Note: the PDK is modified. The flow below ran on IHP SG13G2 with a modified .lib file, in which the cells' delays, pin capacitances and power were randomly rescaled. The results are therefore not those of the original IHP SG13G2. The other PDK files (.lef, .gds, wire RC) are unchanged.

**src/rtl/mmio_bridge_pkg.sv**
```systemverilog
// +--------------------------------------------------------------------+
// | mmio_bridge_pkg: shared constants for the CPU data-port MMIO bridge |
// | Rev 1.0                                                             |
// +--------------------------------------------------------------------+
`default_nettype none

package mmio_bridge_pkg;

  localparam logic [3:0] MMIO_NIB = 4'hF;

  // Word offsets taken from dataadr[7:2]
  localparam logic [5:0] OFF_LED   = 6'h00;
  localparam logic [5:0] OFF_SW    = 6'h01;
  localparam logic [5:0] OFF_TCNT  = 6'h02;
  localparam logic [5:0] OFF_TCMP  = 6'h03;
  localparam logic [5:0] OFF_TCTRL = 6'h04;
  localparam logic [5:0] OFF_TSTAT = 6'h05;

  localparam int EN_B    = 0;
  localparam int AR_B    = 1;
  localparam int IE_B    = 2;
  localparam int TCTRL_W = 3;

endpackage

`default_nettype wire

```
**src/rtl/mmio_timer.sv**
```systemverilog
// +--------------------------------------------------------------------+
// | mmio_timer: 32-bit compare timer with one-shot/auto-reload and IRQ  |
// | Rev 1.0                                                             |
// +--------------------------------------------------------------------+
`default_nettype none

module mmio_timer
  import mmio_bridge_pkg::*;
(
  input  logic               clk,
  input  logic               rst,
  input  logic               tcnt_we,
  input  logic               tcmp_we,
  input  logic               tctrl_we,
  input  logic               tstat_we,
  input  logic [31:0]        wdata,
  output logic [31:0]        tcnt,
  output logic [31:0]        tcmp,
  output logic [TCTRL_W-1:0] tctrl,
  output logic               match,
  output logic               irq
);

  logic [31:0]        tcnt_q, tcnt_d;
  logic [31:0]        tcmp_q, tcmp_d;
  logic [TCTRL_W-1:0] tctrl_q, tctrl_d;
  logic               match_q, match_d;
  logic               hit;

  always_comb begin
    hit     = tctrl_q[EN_B] & (tcnt_q == tcmp_q);
    tcnt_d  = tcnt_q;
    tcmp_d  = tcmp_q;
    tctrl_d = tctrl_q;
    match_d = match_q;

    if (tctrl_q[EN_B]) begin
      if (!hit) begin
        tcnt_d = tcnt_q + 32'd1;
      end else if (tctrl_q[AR_B]) begin
        tcnt_d = '0;
      end else begin
        tctrl_d[EN_B] = 1'b0;
      end
    end

    if (tstat_we && wdata[0]) begin
      match_d = 1'b0;
    end
    // A hardware match outranks a same-cycle clear so no event is lost.
    if (hit) begin
      match_d = 1'b1;
    end

    // CPU writes override the hardware update in the same cycle.
    if (tcnt_we) begin
      tcnt_d = wdata;
    end
    if (tcmp_we) begin
      tcmp_d = wdata;
    end
    if (tctrl_we) begin
      tctrl_d = wdata[TCTRL_W-1:0];
    end
  end

  always_ff @(posedge clk) begin
    if (rst) begin
      tcnt_q  <= '0;
      tcmp_q  <= 32'hFFFF_FFFF;
      tctrl_q <= '0;
      match_q <= 1'b0;
    end else begin
      tcnt_q  <= tcnt_d;
      tcmp_q  <= tcmp_d;
      tctrl_q <= tctrl_d;
      match_q <= match_d;
    end
  end

  assign tcnt  = tcnt_q;
  assign tcmp  = tcmp_q;
  assign tctrl = tctrl_q;
  assign match = match_q;
  assign irq   = match_q & tctrl_q[IE_B];

endmodule

`default_nettype wire

```
**src/rtl/mmio_bridge.sv**
```systemverilog
// +--------------------------------------------------------------------+
// | mmio_bridge: routes CPU data accesses to BRAM or to LED/SW/timer    |
// | Rev 1.0                                                             |
// +--------------------------------------------------------------------+
`default_nettype none

module mmio_bridge #(
  parameter logic [3:0] MMIO_NIB = mmio_bridge_pkg::MMIO_NIB,
  parameter int          LED_W    = 16,
  parameter int          SW_W     = 16
) (
  input  logic             clk,
  input  logic             rst,
  input  logic             memen,
  input  logic             memwrite,
  input  logic [31:0]      dataadr,
  input  logic [31:0]      writedata,
  output logic [31:0]      readdata,
  output logic             dmem_en,
  output logic [3:0]       dmem_we,
  output logic [31:0]      dmem_addr,
  output logic [31:0]      dmem_wdata,
  input  logic [31:0]      dmem_rdata,
  input  logic [SW_W-1:0]  sw,
  output logic [LED_W-1:0] led,
  output logic             timer_irq
);

  import mmio_bridge_pkg::*;

  logic               mmio_sel;
  logic               mmio_wr;
  logic [5:0]         off;
  logic [31:0]        mmio_rd;
  logic [LED_W-1:0]   led_q, led_d;
  logic [SW_W-1:0]    sw_s1_q, sw_s2_q;
  logic [31:0]        tcnt, tcmp;
  logic [TCTRL_W-1:0] tctrl;
  logic               match;

  assign mmio_sel = memen & (dataadr[31:28] == MMIO_NIB);
  assign mmio_wr  = mmio_sel & memwrite;
  assign off      = dataadr[7:2];

  assign dmem_en    = memen & ~mmio_sel;
  assign dmem_we    = {4{memwrite & memen & ~mmio_sel}};
  assign dmem_addr  = dataadr;
  assign dmem_wdata = writedata;

  always_comb begin
    led_d = led_q;
    if (mmio_wr && off == OFF_LED) begin
      led_d = writedata[LED_W-1:0];
    end
  end

  always_ff @(posedge clk) begin
    if (rst) begin
      led_q   <= '0;
      sw_s1_q <= '0;
      sw_s2_q <= '0;
    end else begin
      led_q   <= led_d;
      sw_s1_q <= sw;
      sw_s2_q <= sw_s1_q;
    end
  end

  mmio_timer u_timer (
    .clk      (clk),
    .rst      (rst),
    .tcnt_we  (mmio_wr && off == OFF_TCNT),
    .tcmp_we  (mmio_wr && off == OFF_TCMP),
    .tctrl_we (mmio_wr && off == OFF_TCTRL),
    .tstat_we (mmio_wr && off == OFF_TSTAT),
    .wdata    (writedata),
    .tcnt     (tcnt),
    .tcmp     (tcmp),
    .tctrl    (tctrl),
    .match    (match),
    .irq      (timer_irq)
  );

  // Zero-latency return path lines up with the BRAM clocked on ~clk.
  always_comb begin
    mmio_rd = '0;
    case (off)
      OFF_LED:   mmio_rd = 32'(led_q);
      OFF_SW:    mmio_rd = 32'(sw_s2_q);
      OFF_TCNT:  mmio_rd = tcnt;
      OFF_TCMP:  mmio_rd = tcmp;
      OFF_TCTRL: mmio_rd = 32'(tctrl);
      OFF_TSTAT: mmio_rd = {31'd0, match};
      default:   mmio_rd = '0;
    endcase
  end

  assign readdata = mmio_sel ? mmio_rd : dmem_rdata;
  assign led      = led_q;

endmodule

`default_nettype wire

```
**config.mk**
```make
export PLATFORM = ihp-sg13g2
export DESIGN_NAME = mmio_bridge
export DESIGN_NICKNAME = d
export VERILOG_FILES = /design/src/rtl/mmio_bridge_pkg.sv /design/src/rtl/mmio_timer.sv /design/src/rtl/mmio_bridge.sv
export SDC_FILE = /design/constraint.sdc
export NUM_CORES = 1
export LEC_CHECK = 0
export BUFFER_PORTS_ARGS = -buffer_cell sg13g2_buf_1
export CAP_MARGIN = 10
export CORE_MARGIN = 20
export CORE_UTILIZATION = 54
export CTS_CLUSTER_DIAMETER = 100
export DETAILED_ROUTE_END_ITERATION = 8
export GPL_ROUTABILITY_DRIVEN = 0
export HOLD_SLACK_MARGIN = 0.02
export LIB_FILES = /design/modified/sg13g2_stdcell_typ_1p20V_25C.lib
export PLACE_DENSITY = 0.94
export SYNTH_ARGS = -nofsm -noshare
export SYNTH_HDL_FRONTEND = slang
export SYNTH_SLANG_ARGS = --single-unit
```
**constraint.sdc**
```tcl
create_clock -name clk -period 1.4 [get_ports clk]
set_input_delay 0.07 -clock clk [delete_from_list [all_inputs] [get_ports clk]]
set_output_delay 0.07 -clock clk [all_outputs]
set_load 0.02 [all_outputs]
```
**ihp-sg13g2_excerpts/config.mk**
```make
# Some lines of ihp-sg13g2/config.mk
# The design's config.mk overrides what is set with ?=.
export DONT_USE_CELLS += \
sg13g2_lgcp_1 \
sg13g2_sighold \
sg13g2_slgcp_1 \
sg13g2_dfrbp_2
export IO_PLACER_V ?= Metal2
export IO_PLACER_H ?= Metal3
export MIN_ROUTING_LAYER    ?= Metal2
export MAX_ROUTING_LAYER    ?= Metal5
```
**ihp-sg13g2_excerpts/tech.lef**
```lef
# Some lines of ihp-sg13g2/lef/sg13g2_tech.lef
LAYER Metal1
  TYPE ROUTING ;
  DIRECTION HORIZONTAL ;
  PITCH 0.42 ;
  WIDTH 0.16 ;
END Metal1
LAYER Metal2
  TYPE ROUTING ;
  DIRECTION VERTICAL ;
  PITCH 0.48 ;
  WIDTH 0.20 ;
END Metal2
LAYER Metal3
  TYPE ROUTING ;
  DIRECTION HORIZONTAL ;
  PITCH 0.42 ;
  WIDTH 0.20 ;
END Metal3
LAYER Metal4
  TYPE ROUTING ;
  DIRECTION VERTICAL ;
  PITCH 0.48 ;
  WIDTH 0.20 ;
END Metal4
LAYER Metal5
  TYPE ROUTING ;
  DIRECTION HORIZONTAL ;
  PITCH 0.42 ;
  WIDTH 0.20 ;
END Metal5
# Some lines of ihp-sg13g2/lef/sg13g2_stdcell.lef
SITE CoreSite
  CLASS CORE ;
  SIZE 0.48 BY 3.78 ;
END CoreSite
```
**ihp-sg13g2_excerpts/setRC.tcl**
```tcl
# Some lines of ihp-sg13g2/setRC.tcl
# Resistance in kohm and capacitance in pF, per um of wire. Final timing uses extracted values instead.
set_layer_rc -layer Metal2 -resistance 2.53519E-03 -capacitance 1.69121E-04
set_layer_rc -layer Metal3 -resistance 1.54329E-03 -capacitance 1.82832E-04
set_layer_rc -layer Metal4 -resistance 6.31424E-04 -capacitance 1.66454E-04
set_layer_rc -layer Metal5 -resistance 6.84051E-04 -capacitance 8.57431E-05
set_wire_rc -signal -resistance 2.07259E-03 -capacitance 1.73072E-04
set_wire_rc -clock -resistance 2.48603E-03 -capacitance 1.44812E-04
```
**ihp-sg13g2_excerpts/modified/cells.lib**
```liberty
/* modified .lib (not the original values) */
/* Excerpt of the modified library that the flow read. Cells: for some kinds of gate, the type with
   the most instances after synthesis of the first run. Some cells of the worst setup path after
   synthesis of the first run are included. Some of that path's arcs have their delay table, with
   only the index points near the path's slews and loads. Further tables are examples, with their
   first few index points only. Other cells, attributes and tables are omitted. */
/* /design/modified/sg13g2_stdcell_typ_1p20V_25C.lib (modified) */
library (sg13g2_stdcell_typ_1p20V_25C) {
  delay_model : table_lookup;
  capacitive_load_unit (1,pf);
  leakage_power_unit : "1pW";
  time_unit : "1ns";
  voltage_unit : "1V";
  nom_voltage : 1.2;
  power_lut_template (POWER_7x7ds1) {
    variable_1 : input_transition_time;
    variable_2 : total_output_net_capacitance;
  }
  lu_table_template (TIMING_DELAY_7x7ds1) {
    variable_1 : input_net_transition;
    variable_2 : total_output_net_capacitance;
  }
  power_lut_template (passive_POWER_7x1ds1) {
    variable_1 : input_transition_time;
  }
  cell (sg13g2_a22oi_1) {
    area : 10.8486;
    cell_leakage_power : 223.573;
    pin (Y) {
      direction : "output";
      function : "!((A1*A2)+(B1*B2))";
      timing () {
        related_pin : "A1";
        timing_sense : negative_unate;
        timing_type : combinational;
        cell_rise (TIMING_DELAY_7x7ds1) {
          index_1 ("0.0186, 0.0966");
          index_2 ("0.001, 0.0234, 0.039");
          values ( \
            "0.0405565, 0.139162, 0.206806", \
            "0.061521, 0.164142, 0.232065" \
          );
        }
      }
      internal_power () {
        related_pin : "B2";
        rise_power (POWER_7x7ds1) {
          index_1 ("0.0186, 0.0966, 0.174");
          index_2 ("0.001, 0.0234");
          values ( \
            "0.00253527, 0.00277467", \
            "0.00227583, 0.00255314", \
            "0.00232717, 0.00253412" \
          );
        }
      }
    }
    pin (A1) {
      direction : "input";
      capacitance : 0.00307257;
      rise_capacitance : 0.00304976;
      fall_capacitance : 0.00309538;
    }
    pin (A2) {
      direction : "input";
      capacitance : 0.00306473;
      rise_capacitance : 0.00311559;
      fall_capacitance : 0.00301389;
    }
    pin (B1) {
      direction : "input";
      capacitance : 0.00300749;
      rise_capacitance : 0.0031433;
      fall_capacitance : 0.00287169;
    }
    pin (B2) {
      direction : "input";
      capacitance : 0.00298524;
      rise_capacitance : 0.003048;
      fall_capacitance : 0.00292248;
    }
  }
  cell (sg13g2_and3_1) {
    area : 12.7008;
    pin (X) {
      direction : "output";
      function : "(A*B*C)";
      timing () {
        related_pin : "B";
        timing_sense : positive_unate;
        timing_type : combinational;
        cell_rise (TIMING_DELAY_7x7ds1) {
          index_1 ("0.0186, 0.0966");
          index_2 ("0.001, 0.0234");
          values ( \
            "0.0842391, 0.148386", \
            "0.110314, 0.175074" \
          );
        }
      }
    }
    pin (A) {
      direction : "input";
      capacitance : 0.00213;
      rise_capacitance : 0.00212402;
      fall_capacitance : 0.00213598;
    }
    pin (B) {
      direction : "input";
      capacitance : 0.0021121;
      rise_capacitance : 0.00214749;
      fall_capacitance : 0.00207672;
    }
    pin (C) {
      direction : "input";
      capacitance : 0.00211888;
      rise_capacitance : 0.00216435;
      fall_capacitance : 0.00207341;
    }
  }
  cell (sg13g2_and4_1) {
    area : 14.5152;
    cell_leakage_power : 227.863;
    pin (X) {
      direction : "output";
      function : "(A*B*C*D)";
      timing () {
        related_pin : "C";
        timing_sense : positive_unate;
        timing_type : combinational;
        cell_rise (TIMING_DELAY_7x7ds1) {
          index_1 ("0.0186, 0.0966");
          index_2 ("0.001, 0.0234, 0.039");
          values ( \
            "0.115325, 0.186058, 0.22441", \
            "0.139387, 0.210366, 0.248989" \
          );
        }
      }
      timing () {
        related_pin : "D";
        timing_sense : positive_unate;
        timing_type : combinational;
        cell_rise (TIMING_DELAY_7x7ds1) {
          index_1 ("0.0186, 0.0966");
          index_2 ("0.001, 0.0234");
          values ( \
            "0.118719, 0.189138", \
            "0.142476, 0.213221" \
          );
        }
      }
    }
    pin (A) {
      direction : "input";
      capacitance : 0.00199061;
      rise_capacitance : 0.00197938;
      fall_capacitance : 0.00200184;
    }
    pin (B) {
      direction : "input";
      capacitance : 0.00209646;
      rise_capacitance : 0.00212542;
      fall_capacitance : 0.0020675;
    }
    pin (C) {
      direction : "input";
      capacitance : 0.0020926;
      rise_capacitance : 0.00212937;
      fall_capacitance : 0.00205582;
    }
    pin (D) {
      direction : "input";
      capacitance : 0.00209929;
      rise_capacitance : 0.00214399;
      fall_capacitance : 0.00205457;
    }
  }
  cell (sg13g2_buf_1) {
    area : 7.2576;
    cell_leakage_power : 212.912;
    pin (X) {
      direction : "output";
      function : "A";
      internal_power () {
        related_pin : "A";
        rise_power (POWER_7x7ds1) {
          index_1 ("0.0186, 0.0966");
          index_2 ("0.001, 0.0234");
          values ( \
            "0.00497155, 0.00532825", \
            "0.00473545, 0.00502783" \
          );
        }
      }
    }
    pin (A) {
      direction : "input";
      capacitance : 0.00228602;
      rise_capacitance : 0.00231566;
      fall_capacitance : 0.00225639;
    }
  }
  cell (sg13g2_buf_8) {
    area : 23.5872;
    pin (X) {
      direction : "output";
      function : "A";
      timing () {
        related_pin : "A";
        timing_sense : positive_unate;
        timing_type : combinational;
        cell_rise (TIMING_DELAY_7x7ds1) {
          index_1 ("0.0186, 0.0966, 0.174");
          index_2 ("0.001, 0.1872, 0.312");
          values ( \
            "0.0469311, 0.108117, 0.144966", \
            "0.0786899, 0.140864, 0.177587", \
            "0.0993518, 0.163175, 0.199819" \
          );
        }
      }
    }
    pin (A) {
      direction : "input";
      capacitance : 0.00865144;
      rise_capacitance : 0.00879594;
      fall_capacitance : 0.00850695;
    }
  }
  cell (sg13g2_dfrbpq_1) {
    area : 48.9888;
    cell_leakage_power : 719.828;
    pin (Q) {
      direction : "output";
      function : "IQ";
      timing () {
        related_pin : "CLK";
        timing_sense : non_unate;
        timing_type : rising_edge;
        cell_rise (TIMING_DELAY_7x7ds1) {
          index_1 ("0.0186, 0.0966");
          index_2 ("0.001, 0.0234");
          values ( \
            "0.0765929, 0.108562", \
            "0.0950027, 0.127254" \
          );
        }
      }
    }
    pin (CLK) {
      direction : "input";
      capacitance : 0.00243732;
      rise_capacitance : 0.00261303;
      fall_capacitance : 0.00223232;
      internal_power () {
        rise_power (passive_POWER_7x1ds1) {
          index_1 ("0.0186, 0.0966");
          values ( \
            "0.0175644, 0.0169502" \
          );
        }
      }
    }
    pin (D) {
      direction : "input";
      capacitance : 0.00124927;
      rise_capacitance : 0.00124039;
      fall_capacitance : 0.00125815;
    }
    pin (RESET_B) {
      direction : "input";
      capacitance : 0.00447626;
      rise_capacitance : 0.004485;
      fall_capacitance : 0.00446897;
    }
    ff (IQ,IQN) {
      clear : "RESET_B'";
      clocked_on : "CLK";
      next_state : "D";
    }
  }
  cell (sg13g2_inv_1) {
    area : 5.4432;
    cell_leakage_power : 74.9738;
    pin (Y) {
      direction : "output";
      function : "!(A)";
      timing () {
        related_pin : "A";
        timing_sense : negative_unate;
        timing_type : combinational;
        cell_rise (TIMING_DELAY_7x7ds1) {
          index_1 ("0.0186, 0.0966");
          index_2 ("0.001, 0.0234");
          values ( \
            "0.0189195, 0.0781051", \
            "0.0366467, 0.117189" \
          );
        }
      }
    }
    pin (A) {
      direction : "input";
      capacitance : 0.00283878;
      rise_capacitance : 0.00289001;
      fall_capacitance : 0.00278755;
    }
  }
  cell (sg13g2_mux2_1) {
    area : 18.144;
    cell_leakage_power : 443.41;
    pin (X) {
      direction : "output";
      function : "(!S*A0)+(S*A1)";
      timing () {
        related_pin : "A0";
        timing_sense : positive_unate;
        timing_type : combinational;
        cell_rise (TIMING_DELAY_7x7ds1) {
          index_1 ("0.0186, 0.0966, 0.174");
          index_2 ("0.001, 0.0234");
          values ( \
            "0.0653205, 0.123709", \
            "0.0946831, 0.153347", \
            "0.114664, 0.174066" \
          );
        }
      }
    }
    pin (A0) {
      direction : "input";
      capacitance : 0.00291958;
      rise_capacitance : 0.00296416;
      fall_capacitance : 0.00287498;
    }
    pin (A1) {
      direction : "input";
      capacitance : 0.00302884;
      rise_capacitance : 0.00307325;
      fall_capacitance : 0.00298444;
    }
    pin (S) {
      direction : "input";
      capacitance : 0.00530283;
      rise_capacitance : 0.00535142;
      fall_capacitance : 0.00525423;
    }
  }
  cell (sg13g2_nand2_1) {
    area : 7.2576;
    cell_leakage_power : 99.1196;
    pin (Y) {
      direction : "output";
      function : "!(A*B)";
    }
    pin (A) {
      direction : "input";
      capacitance : 0.0031168;
      rise_capacitance : 0.00316185;
      fall_capacitance : 0.00307176;
    }
    pin (B) {
      direction : "input";
      capacitance : 0.00321637;
      rise_capacitance : 0.00334371;
      fall_capacitance : 0.00308902;
    }
  }
  cell (sg13g2_nand2b_2) {
    area : 14.5152;
    pin (Y) {
      direction : "output";
      function : "!(!A_N*B)";
      timing () {
        related_pin : "A_N";
        timing_sense : positive_unate;
        timing_type : combinational;
        cell_rise (TIMING_DELAY_7x7ds1) {
          index_1 ("0.0186, 0.0966");
          index_2 ("0.001, 0.0468, 0.078");
          values ( \
            "0.0604314, 0.121245, 0.159994", \
            "0.0955095, 0.156882, 0.195651" \
          );
        }
      }
    }
    pin (A_N) {
      direction : "input";
      capacitance : 0.00237565;
      rise_capacitance : 0.00241066;
      fall_capacitance : 0.00234066;
    }
    pin (B) {
      direction : "input";
      capacitance : 0.00606491;
      rise_capacitance : 0.00616505;
      fall_capacitance : 0.00596478;
    }
  }
  cell (sg13g2_nor2b_1) {
    area : 9.072;
    cell_leakage_power : 248.793;
    pin (Y) {
      direction : "output";
      function : "!(A+!B_N)";
      timing () {
        related_pin : "A";
        timing_sense : negative_unate;
        timing_type : combinational;
        cell_rise (TIMING_DELAY_7x7ds1) {
          index_1 ("0.0186, 0.0966, 0.174");
          index_2 ("0.001, 0.0234, 0.039");
          values ( \
            "0.0197803, 0.0941293, 0.144623", \
            "0.0326223, 0.113882, 0.16444", \
            "0.0395451, 0.132609, 0.183965" \
          );
        }
      }
    }
    pin (A) {
      direction : "input";
      capacitance : 0.00277731;
      rise_capacitance : 0.00284751;
      fall_capacitance : 0.0027071;
    }
    pin (B_N) {
      direction : "input";
      capacitance : 0.00215263;
      rise_capacitance : 0.00218132;
      fall_capacitance : 0.00212395;
    }
  }
  cell (sg13g2_o21ai_1) {
    area : 9.072;
    cell_leakage_power : 160.833;
    pin (Y) {
      direction : "output";
      function : "!((A1+A2)*B1)";
      timing () {
        related_pin : "A2";
        timing_sense : negative_unate;
        timing_type : combinational;
        cell_rise (TIMING_DELAY_7x7ds1) {
          index_1 ("0.0186, 0.0966");
          index_2 ("0.001, 0.0234");
          values ( \
            "0.0315813, 0.116837", \
            "0.0474646, 0.136076" \
          );
        }
      }
    }
    pin (A1) {
      direction : "input";
      capacitance : 0.00316926;
      rise_capacitance : 0.00325633;
      fall_capacitance : 0.00308218;
    }
    pin (A2) {
      direction : "input";
      capacitance : 0.00314016;
      rise_capacitance : 0.00331589;
      fall_capacitance : 0.00296444;
    }
    pin (B1) {
      direction : "input";
      capacitance : 0.00301705;
      rise_capacitance : 0.00310164;
      fall_capacitance : 0.00293246;
    }
  }
  cell (sg13g2_or2_1) {
    area : 9.072;
    cell_leakage_power : 178.087;
    pin (X) {
      direction : "output";
      function : "(A+B)";
      timing () {
        related_pin : "A";
        timing_sense : positive_unate;
        timing_type : combinational;
        cell_rise (TIMING_DELAY_7x7ds1) {
          index_1 ("0.0186, 0.0966, 0.174");
          index_2 ("0.001, 0.0234");
          values ( \
            "0.0434024, 0.0942026", \
            "0.0720184, 0.123222", \
            "0.0904727, 0.142345" \
          );
        }
      }
    }
    pin (A) {
      direction : "input";
      capacitance : 0.00269094;
      rise_capacitance : 0.00268064;
      fall_capacitance : 0.00270123;
    }
    pin (B) {
      direction : "input";
      capacitance : 0.00250386;
      rise_capacitance : 0.00256037;
      fall_capacitance : 0.00244734;
    }
  }
  cell (sg13g2_tiehi) {
    area : 7.2576;
    cell_leakage_power : 99.293;
    pin (L_HI) {
      direction : "output";
      function : "1";
    }
  }
  cell (sg13g2_xnor2_1) {
    area : 14.5152;
    cell_leakage_power : 348.633;
    pin (Y) {
      direction : "output";
      function : "!(A^B)";
      timing () {
        related_pin : "A";
        timing_sense : non_unate;
        timing_type : combinational;
        cell_rise (TIMING_DELAY_7x7ds1) {
          index_1 ("0.0186, 0.0966");
          index_2 ("0.001, 0.0234");
          values ( \
            "0.0299179, 0.102528", \
            "0.0450658, 0.120221" \
          );
        }
      }
    }
    pin (A) {
      direction : "input";
      capacitance : 0.00483474;
      rise_capacitance : 0.00486328;
      fall_capacitance : 0.0048062;
    }
    pin (B) {
      direction : "input";
      capacitance : 0.00437595;
      rise_capacitance : 0.00439426;
      fall_capacitance : 0.00435763;
    }
  }
}
```
# results with the modified .lib
Use of the excerpt's cells after synthesis of the first run
Cells by type: buf_1 (number 126, area of all instances 914.5 um^2); dfrbpq_1 (number 116, area of all instances 5682.7 um^2); nand2_1 (number 82, area of all instances 595.1 um^2); a22oi_1 (number 65, area of all instances 705.2 um^2); o21ai_1 (number 38, area of all instances 344.7 um^2); mux2_1 (number 35, area of all instances 635.0 um^2); or2_1 (number 33, area of all instances 299.4 um^2); nor2b_1 (number 32, area of all instances 290.3 um^2); xnor2_1 (number 29, area of all instances 420.9 um^2); inv_1 (number 15, area of all instances 81.6 um^2); and4_1 (number 14, area of all instances 203.2 um^2); buf_8 (number 10, area of all instances 235.9 um^2); and3_1 (number 10, area of all instances 127.0 um^2); nand2b_2 (number 1, area of all instances 14.5 um^2); tiehi (number 1, area of all instances 7.3 um^2); types not in the excerpt (15) (number 253, area of all instances 2542.0 um^2); all cells (number 860, area of all instances 13099.3 um^2).

Slew, load and delay along the worst setup path after synthesis of the first run
No wires, ideal clock.

Path kind: reg2reg. Launch clock arrival: 0.0000 ns.

Arc by arc: dfrbpq_1 (timing arc CLK -> Q, edge in and out rise -> rise, input transition 0.0000 ns, load capacitance 0.0088 pF, arc delay 0.0833 ns); buf_8 (timing arc A -> X, edge in and out rise -> rise, input transition 0.0231 ns, load capacitance 0.0210 pF, arc delay 0.0553 ns); and4_1 (timing arc C -> X, edge in and out rise -> rise, input transition 0.0203 ns, load capacitance 0.0088 pF, arc delay 0.1405 ns); buf_8 (timing arc A -> X, edge in and out rise -> rise, input transition 0.0518 ns, load capacitance 0.0165 pF, arc delay 0.0656 ns); and4_1 (timing arc C -> X, edge in and out rise -> rise, input transition 0.0196 ns, load capacitance 0.0088 pF, arc delay 0.1403 ns); buf_8 (timing arc A -> X, edge in and out rise -> rise, input transition 0.0518 ns, load capacitance 0.0199 pF, arc delay 0.0667 ns); and3_1 (timing arc B -> X, edge in and out rise -> rise, input transition 0.0210 ns, load capacitance 0.0088 pF, arc delay 0.1074 ns); buf_8 (timing arc A -> X, edge in and out rise -> rise, input transition 0.0463 ns, load capacitance 0.0223 pF, arc delay 0.0652 ns); and4_1 (timing arc D -> X, edge in and out rise -> rise, input transition 0.0217 ns, load capacitance 0.0067 pF, arc delay 0.1376 ns); nand3b_1 (timing arc C -> Y, edge in and out rise -> fall, input transition 0.0450 ns, load capacitance 0.0030 pF, arc delay 0.0719 ns); o21ai_1 (timing arc A2 -> Y, edge in and out fall -> rise, input transition 0.0480 ns, load capacitance 0.0024 pF, arc delay 0.0430 ns); nand2b_2 (timing arc A_N -> Y, edge in and out rise -> rise, input transition 0.0352 ns, load capacitance 0.0012 pF, arc delay 0.0682 ns).

Arrival time: 1.0450 ns. Required time: 1.3423 ns. Slack: 0.2973 ns.

# results with the modified .lib
==> results of run 1 <==
## worst max-delay path, cell delays in order (launching register included)
cell	delay [ns]
dfrbpq_1	0.14
and4_1	0.21
and4_1	0.24
and3_1	0.21
and4_1	0.18
nand3b_1	0.09
o21ai_1	0.05
nand2b_2	0.07
## state kept, by name, summed over array words and instances, names as in the netlist
name           count
led               16
u_timer.tcmp      32
u_timer.tcnt      32
sw_s1_q           16
u_timer.tctrl      3
sw_s2_q           16
u_timer.match      1
## synth_stat cells, types with 15 or more instances
master,number
nor4_1,18
or2_1,33
nor2_1,20
a22oi_1,65
inv_1,15
xnor2_1,29
nand4_1,32
dfrbpq_1,116
buf_2,24
o21ai_1,38
buf_1,126
a21oi_1,40
nand2_1,82
nor3_1,23
mux2_1,35
nand3_1,38
nor2b_1,32
## report_power, final
group          total [mW]  internal, mW  switching [mW]
logic               0.526         0.212           0.314
registers            7.10          7.06          0.0383
clock network        4.42          3.08            1.34
total                12.0          10.4            1.69
## cell families (layout without fill, tap and decap cells)
logic type	Yosys count	in the layout	synth area share, %
xor+xnor	38	38	4.21
flops	116	116	43.4
simple gates	327	327	23.1
buf+inv	177	399	11.3
compound gates	166	166	13.1
other cells	1	116	0.0554
mux	35	35	4.85
## layout make-up
cell class,count,area [um2],area share [%]
Timing Repair Buffer,323,2820,16.6
Clock buffer,61,1610,9.50
Sequential cell,116,5680,33.5
Inverter,15,81.6,0.481
Tie cell,116,842,4.96
Multi-Input combinational cell,566,5930,35.0
## worst max path at each step
stage               startpoint                to  slack, ns  cells after the start
2_1_floorplan  u_timer.tcnt[2]  u_timer.tcnt[21]       0.30                     11
3_3_place_gp   u_timer.tcnt[2]  u_timer.tcnt[21]       0.24                      7
3_5_place_dp   u_timer.tcnt[2]  u_timer.tcnt[21]       0.20                      7
4_1_cts        u_timer.tcnt[1]  u_timer.tcnt[21]       0.20                      7
5_1_grt        u_timer.tcnt[1]  u_timer.tcnt[31]       0.11                      7
6_report       u_timer.tcnt[1]  u_timer.tcnt[21]       0.14                      7
## routing by layer
metal	vias to the layer above	GRT usage, %	routed length, um
Metal1	3591	-	-
Metal2	3352	30.1	16900
Metal3	508	17.7	14600
Metal4	13	1.30	3190
Metal5	-	0	85
==> metrics.txt, run 1 <==
outcome complete, but fails checks; failing checks fanout limit; Die Span X around 200 um; Final Net Count 1,303; Rows 40; utilization after layout 72.2%; hold depth 4; post-CTS sizing 0; Crit Path Max Fanout 8; CP Class flip-flop to flip-flop; Yosys top cell by area dfrbpq_1; Final WS setup 0.140 ns; dpl cell area between 10,000 and 15,000 um2; TNS Setup 0 ns; clock sink count about 120; placed cell count 1,087; hpwl dp 24.6 mm; final hold viol count 0; Tot Pwr 12.0 mW; mapped cell area around 13,000 um2; ant diodes 0; initial antenna violation count 0; FMAX 794 MHz; Layout Cells excl Fill 1,197; required time worst endpoint 1.64 ns; Lkg Pwr 934 nW; hold endpoint u_timer.match; vias in the first global route 7,302; Unique masters post-synth 30; Die Y 196 um; Critical Path Sink Type flip-flop; worst r2r dst u_timer.tcnt[21]; Tcrit/Tclk final 90.0%; gr usage total about an eighth; Seq/Total Area, Yosys ~43%; IR drop worst, VDD 9.90 mV; Tightest Pin Transition ~0.33 ns; Startpoint Class flip-flop; Num CTS Buffers 49; Setup Skew between 0.01 and 0.015 ns; Vias/cell 6.24; Reg2Reg Setup Slack between 0.1 and 0.15 ns; largest net degree at the start of global routing 17; antenna viol nets, final 0; drc violations 0; setup violators final 0; Hold WS 0.0721 ns; Max Cap Viol 0; Slew HR 86.9%; routed len/inst 29.1 um; reg2reg path depth 7; most used flip-flop cell after synthesis dfrbpq_1; most common cell after layout, fill and taps aside buf_1; GRT overflow 0; Worst-path clk slew ~0.020 ns; final WL 34.8 mm; min Tclk post-route ~1.3 ns; vias 7,464; reg2reg start u_timer.tcnt[1]; I/O pins 234; Hold Startpoint memwrite; DRT iter0 DRCs 634; clk buf depth 3; PD cells 709 nW/um2; Post-CTS Hold Buffers 49; Syn Area/Cell 15.2 um2; Pre-antenna DRT Iters 5; pre-CTS setup slack between 0.2 and 0.25 ns; port buffer count 189; num tapcells 0; number of synthesized register bits 116; post-synth top area share 43.4%; Gate Count Post-Synth 860; finished layout cell area between 15,000 and 20,000 um2; Root Driver buf_8; RSZ-0062 raised after global routing false; htree depth 5; Layout area overhead 29.6%; commonest cells after routing, fill and taps aside 263 x buf_1, 116 x dfrbpq_1, 116 x tiehi, 82 x nand2_1, 65 x a22oi_1; die area 38,300 um2; worst hold-check path type input pin to flip-flop; pins over their fanout limit 1; Ys Warns 1; CP arrival 1.50 ns; Core ar. 23,500 um2; first-pass GRT wire length 52.5 mm; share of post-route cells with drive strength above 1 roughly 6%; Slew Limit Fails 0; Clock Latency Late Sink about 0.3 ns; Starting Density 55.7%; Synth area leaders dfrbpq_1 43%, buf_1 7.0%, a22oi_1 5.4%, mux2_1 4.8%, nand2_1 4.5%; setup bufs post-CTS 0; CTS tree built; fillers 963
Power figures use the tool's default switching activity.
==> inputs of run 2 (changes only) <==
--- a/config.mk
+++ b/config.mk
@@ -8,13 +8,14 @@
 export BUFFER_PORTS_ARGS = -buffer_cell sg13g2_buf_1
 export CAP_MARGIN = 10
 export CORE_MARGIN = 20
-export CORE_UTILIZATION = 54
+export CORE_UTILIZATION = 58
 export CTS_CLUSTER_DIAMETER = 100
 export DETAILED_ROUTE_END_ITERATION = 8
 export GPL_ROUTABILITY_DRIVEN = 0
 export HOLD_SLACK_MARGIN = 0.02
 export LIB_FILES = /design/modified/sg13g2_stdcell_typ_1p20V_25C.lib
-export PLACE_DENSITY = 0.94
+export MAX_ROUTING_LAYER = Metal4
+export PLACE_DENSITY = 0.95
 export SYNTH_ARGS = -nofsm -noshare
 export SYNTH_HDL_FRONTEND = slang
 export SYNTH_SLANG_ARGS = --single-unit
==> constraint.sdc (replaced) <==
create_clock -name clk -period 1.45 [get_ports clk]
set_input_delay 0.0725 -clock clk [delete_from_list [all_inputs] [get_ports clk]]
set_output_delay 0.0725 -clock clk [all_outputs]
set_load 0.02 [all_outputs]
# results with the modified .lib
==> metrics.txt, run 2 (same netlist as run 1, synthesis figures left out) <==
vias in the first global route 7,541; final WL 38.0 mm; FMAX roughly 750 MHz; Vias/cell 6.51; Clock Latency Late Sink 0.30 ns; Starting Density 59.3%; htree depth 5; GRT overflow 0; CP Class flip-flop to flip-flop; port buffer count 189; initial antenna violation count 0; Lkg Pwr a little under 800 nW; share of post-route cells with drive strength above 1 5.66%; final hold viol count 0; required time worst endpoint 1.69 ns; I/O pins between 200 and 250; Tightest Pin Transition 0.356 ns; Setup Skew 0.00583 ns; setup bufs post-CTS 0; Layout area overhead 29.6%; Final WS setup around 0.12 ns; Die Span X 190 um; fillers 829; Final Net Count 1,308; Metal2 WL 18.0 mm; most frequent cell on the critical path buf_1; antenna viol nets, final 0; Critical Path Sink Type flip-flop; RSZ-0062 raised after global routing false; Max Cap Viol 0; ant diodes 0; routed len/inst roughly 32 um; outcome complete, but fails checks; Num CTS Buffers 49; Rows 39; IR drop worst, VDD 9.07 mV; CTS tree built; commonest cells after routing, fill and taps aside 274 x buf_1, 116 x dfrbpq_1, 116 x tiehi, 82 x nand2_1, 65 x a22oi_1; routed wl Metal3 between 15 and 20 mm; register area 5680 um2; min Tclk post-route 1.33 ns; Pre-antenna DRT Iters 7; Core ar. 22,100 um2; pre-CTS setup slack 0.266 ns; worst hold-check path type input pin to flip-flop; clk buf depth 3; drc violations 0; Slew Limit Fails 0; pins over their fanout limit 1; Tcrit/Tclk final slightly above 90%; TNS Setup 0 ns; clock sink count between 100 and 150; hpwl dp 24.5 mm; num tapcells 0; CP arrival 1.57 ns; CP Cell Sequence xnor2_1 > nand4_1 > nor4_1 > nand4_1 > buf_1 > buf_1 > buf_1 > and4_1 > nor3_1 > o21ai_1; Slowest cell on crit path nand4_1; most common cell after layout, fill and taps aside buf_1; CP max stage delay ~0.21 ns; largest net degree at the start of global routing 17; utilization after layout 76.9%; gr usage total 19.2%; Worst-path clk slew 0.02 ns; Startpoint Class flip-flop; first-pass GRT wire length 57.4 mm; Slew HR 85.8%; vias 7,829; DRT iter0 DRCs 857; failing checks fanout limit; Crit Path Max Fanout 7; Die Y 190 um; DR WL Metal4 around 4.7 mm; setup violators final 0; PD cells 688 nW/um2; die area 36,200 um2; area of the multi-input gates 5930 um2; Root Driver buf_8
run 2: worst paths after layout:
kind,start,to,slack [ns],cells past startpoint
setup reg to reg,u_timer.tcnt[7],u_timer.tcnt[28],0.12,10
hold / removal,rst,u_timer.tcnt[19],0.12,3
setup / recovery,u_timer.tcnt[7],u_timer.tcnt[28],0.12,10
hold reg to reg,sw_s1_q[12],sw_s2_q[12],0.12,1
run 2: where the power goes:
part	internal, mW	switching (mW)	total [mW]
logic	0.204	0.322	0.526
clock network	2.97	1.33	4.30
registers	6.82	0.0392	6.86
run 2: worst max-delay path, delay by kind of cell, from the launching register on:
| kind | cells | cell delay (ns) |
|---|---|---|
| and+or+nand+nor | 5 | 0.65 |
| buffers and inverters | 3 | 0.39 |
| DFF | 1 | 0.13 |
| xor gates and xnor gates | 1 | 0.07 |
| AOI/OAI and AO/OA | 1 | 0.03 |
run 2: routing by layer:
metal,track usage [%],share of wire [%]
Metal2,36.0,47
Metal3,19.3,40
Metal4,2.42,12
Metal5,-,0
run 2: repair_timing:
| action | 4_1_cts | 5_1_grt |
|---|---|---|
| endpoints found under the hold margin | 79 | 0 |
| hold buffers | 48 | 0 |
| gates resized for setup | 0 | 0 |
run 2: area by class of cell:
| class | count | area share (%) |
|---|---|---|
| multi-input cells | 566 | 34.9 |
| flip-flops and latches | 116 | 33.5 |
| repair buffers | 328 | 16.7 |
| clock buffers | 61 | 9.50 |
| tie cells | 116 | 4.96 |
| inverters | 15 | 0.481 |
run 2: stage by stage:
| step | cell area [um2] | total power, mW | std cells | hold slack [ns] |
|---|---|---|---|---|
| detailed placement | 14600 | 7.32 | 1093 | 0.122 |
| floorplan | 13900 | 7.19 | 975 | 0.119 |
| global route | 17000 | 11.9 | 1202 | 0.114 |
| global placement | 14600 | 7.30 | 1093 | 0.122 |
| finish | 17000 | 11.7 | 1202 | 0.115 |
| CTS | 17000 | 11.6 | 1202 | 0.0874 |
==> inputs of run 3 (changes only) <==
--- a/config.mk
+++ b/config.mk
@@ -16,6 +16,7 @@
 export LIB_FILES = /design/modified/sg13g2_stdcell_typ_1p20V_25C.lib
 export MAX_ROUTING_LAYER = Metal4
 export PLACE_DENSITY = 0.95
+export SETUP_SLACK_MARGIN = 0.3
 export SYNTH_ARGS = -nofsm -noshare
 export SYNTH_HDL_FRONTEND = slang
 export SYNTH_SLANG_ARGS = --single-unit
# results with the modified .lib
==> metrics.txt, run 3 (same netlist as run 1, synthesis figures left out) <==
Root Driver buf_8; Tcrit/Tclk final 80.4%; vias in the first global route 7,530; Clock Latency Late Sink 0.30 ns; I/O pins 234; Slew HR 85.6%; setup violators final 0; Worst-path clk slew 0.02 ns; CP Class flip-flop to flip-flop; fillers 775; commonest cells after routing, fill and taps aside 262 x buf_1, 116 x tiehi, 106 x dfrbpq_1, 82 x nand2_1, 65 x a22oi_1; die area 36,200 um2; min Tclk post-route about 1.2 ns; TNS Setup 0 ns; finished layout cell area around 17,000 um2; Tightest Pin Transition around 0.36 ns; Lkg Pwr around 800 nW; drc violations 0; Core ar. around 22,000 um2; Setup Skew 0.00751 ns; final hold viol count 0; GRT overflow 0; Slew Limit Fails 0; vias 7,966; Crit Path Max Fanout 6; pins over their fanout limit 1; Starting Density 59.3%; share of post-route cells with drive strength above 1 between 8 and 9%; Max Cap Viol 0; Startpoint Class flip-flop; DRT iter0 DRCs 849; dpl cell area 14,600 um2; Critical Path Sink Type flip-flop; Layout area overhead 31.2%; htree depth 5; clk buf depth 3; CTS tree built; hpwl dp 24.5 mm; IR drop worst, VDD around 13 mV; antenna viol nets, final 0; Pre-antenna DRT Iters 5; ant diodes 0; Vias/cell 6.56; first-pass GRT wire length ~56 mm; Die Span X 190 um; clock sink count 116; outcome complete, but fails checks; failing checks fanout limit; RSZ-0062 raised after global routing false; reg2reg path depth 7; port buffer count ~190; hold depth 3; most common cell after layout, fill and taps aside buf_1; Rows 39; FMAX 858 MHz; largest net degree at the start of global routing 17; required time worst endpoint about 1.7 ns; routed len/inst 31.4 um; num tapcells 0; worst hold-check path type input pin to flip-flop; gr usage total 18.9%; Die Y approximately 190 um; Num CTS Buffers 49; final WL 38.2 mm; area of the multi-input gates between 5000 and 6000 um2; CP arrival roughly 1.4 ns; initial antenna violation count 0; register area around 5700 um2; PD cells 680 nW/um2; Final Net Count 1,320
-- run 3: cell count changes in the layout (fill, tap and decap cells not counted), moves of 3 or more --
cell and delta:
buf_2 +17, buf_4 +7, and4_2 +3, and4_1 -3, dfrbpq_2 +10, dfrbpq_1 -10
buf_1 -12
-- run 3: report_power, final --
part           switching, mW  internal (mW)
Combinational          0.326          0.204
Clock                   1.32           2.97
Sequential            0.0407           6.82
-- run 3: final timing paths --
kind	from	to	slack, ns
worst min-delay path	rst	u_timer.tcnt[19]	0.11
worst min register to register	sw_s1_q[4]	sw_s2_q[4]	0.12
worst max register to register	u_timer.tcnt[2]	u_timer.tcnt[16]	0.28
worst max-delay path	u_timer.tcnt[2]	u_timer.tcnt[16]	0.28
-- run 3: final cells by class --
type	count	share of cell area, %
Multi-Input combinational cell	566	34.6
Sequential cell	116	33.2
Timing Repair Buffer	340	17.5
Clock buffer	61	9.38
Tie cell	116	4.90
Inverter	15	0.475
-- run 3: metrics by stage --
step           cells  worst slack [ns]  total power, mW  hold slack (ns)  util (%)
2_1_floorplan    975             0.347             7.19            0.119         -
3_3_place_gp    1093             0.305             7.30            0.122      66.1
3_5_place_dp    1093             0.266             7.32            0.122      66.1
4_1_cts         1205             0.264             11.6           0.0874      77.2
5_1_grt         1214             0.243             11.9            0.113      77.9
6_report        1214             0.284             11.7            0.109      77.9
-- run 3: routing by layer --
layer   global-route usage (%)  wire length, um  vias up  part of all wire (%)
Metal5                       -                0        -                     0
Metal2                    34.8            18100     3615                    47
Metal4                    2.59             4750        0                    12
Metal1                       -                -     3620                     -
Metal3                    19.1            15300      731                    40
-- run 3: worst max-delay path, cell delays in order (launching register included) --
cell and delay, ns:
dfrbpq_1 0.12, and4_2 0.20, and2_1 0.13, and4_1 0.22
nand3_1 0.14, mux2_1 0.13, a221oi_1 0.12, nor3_1 0.04
-- run 3: repair_timing --
item                                    4_1_cts  5_1_grt
hold buffers                                 48        0
endpoints found under the hold margin        79        0
setup buffers                                 3        9
pin swaps                                     4       15
gates cloned                                  0        0
endpoints found under the setup margin       29       41
resized for setup                            13       35
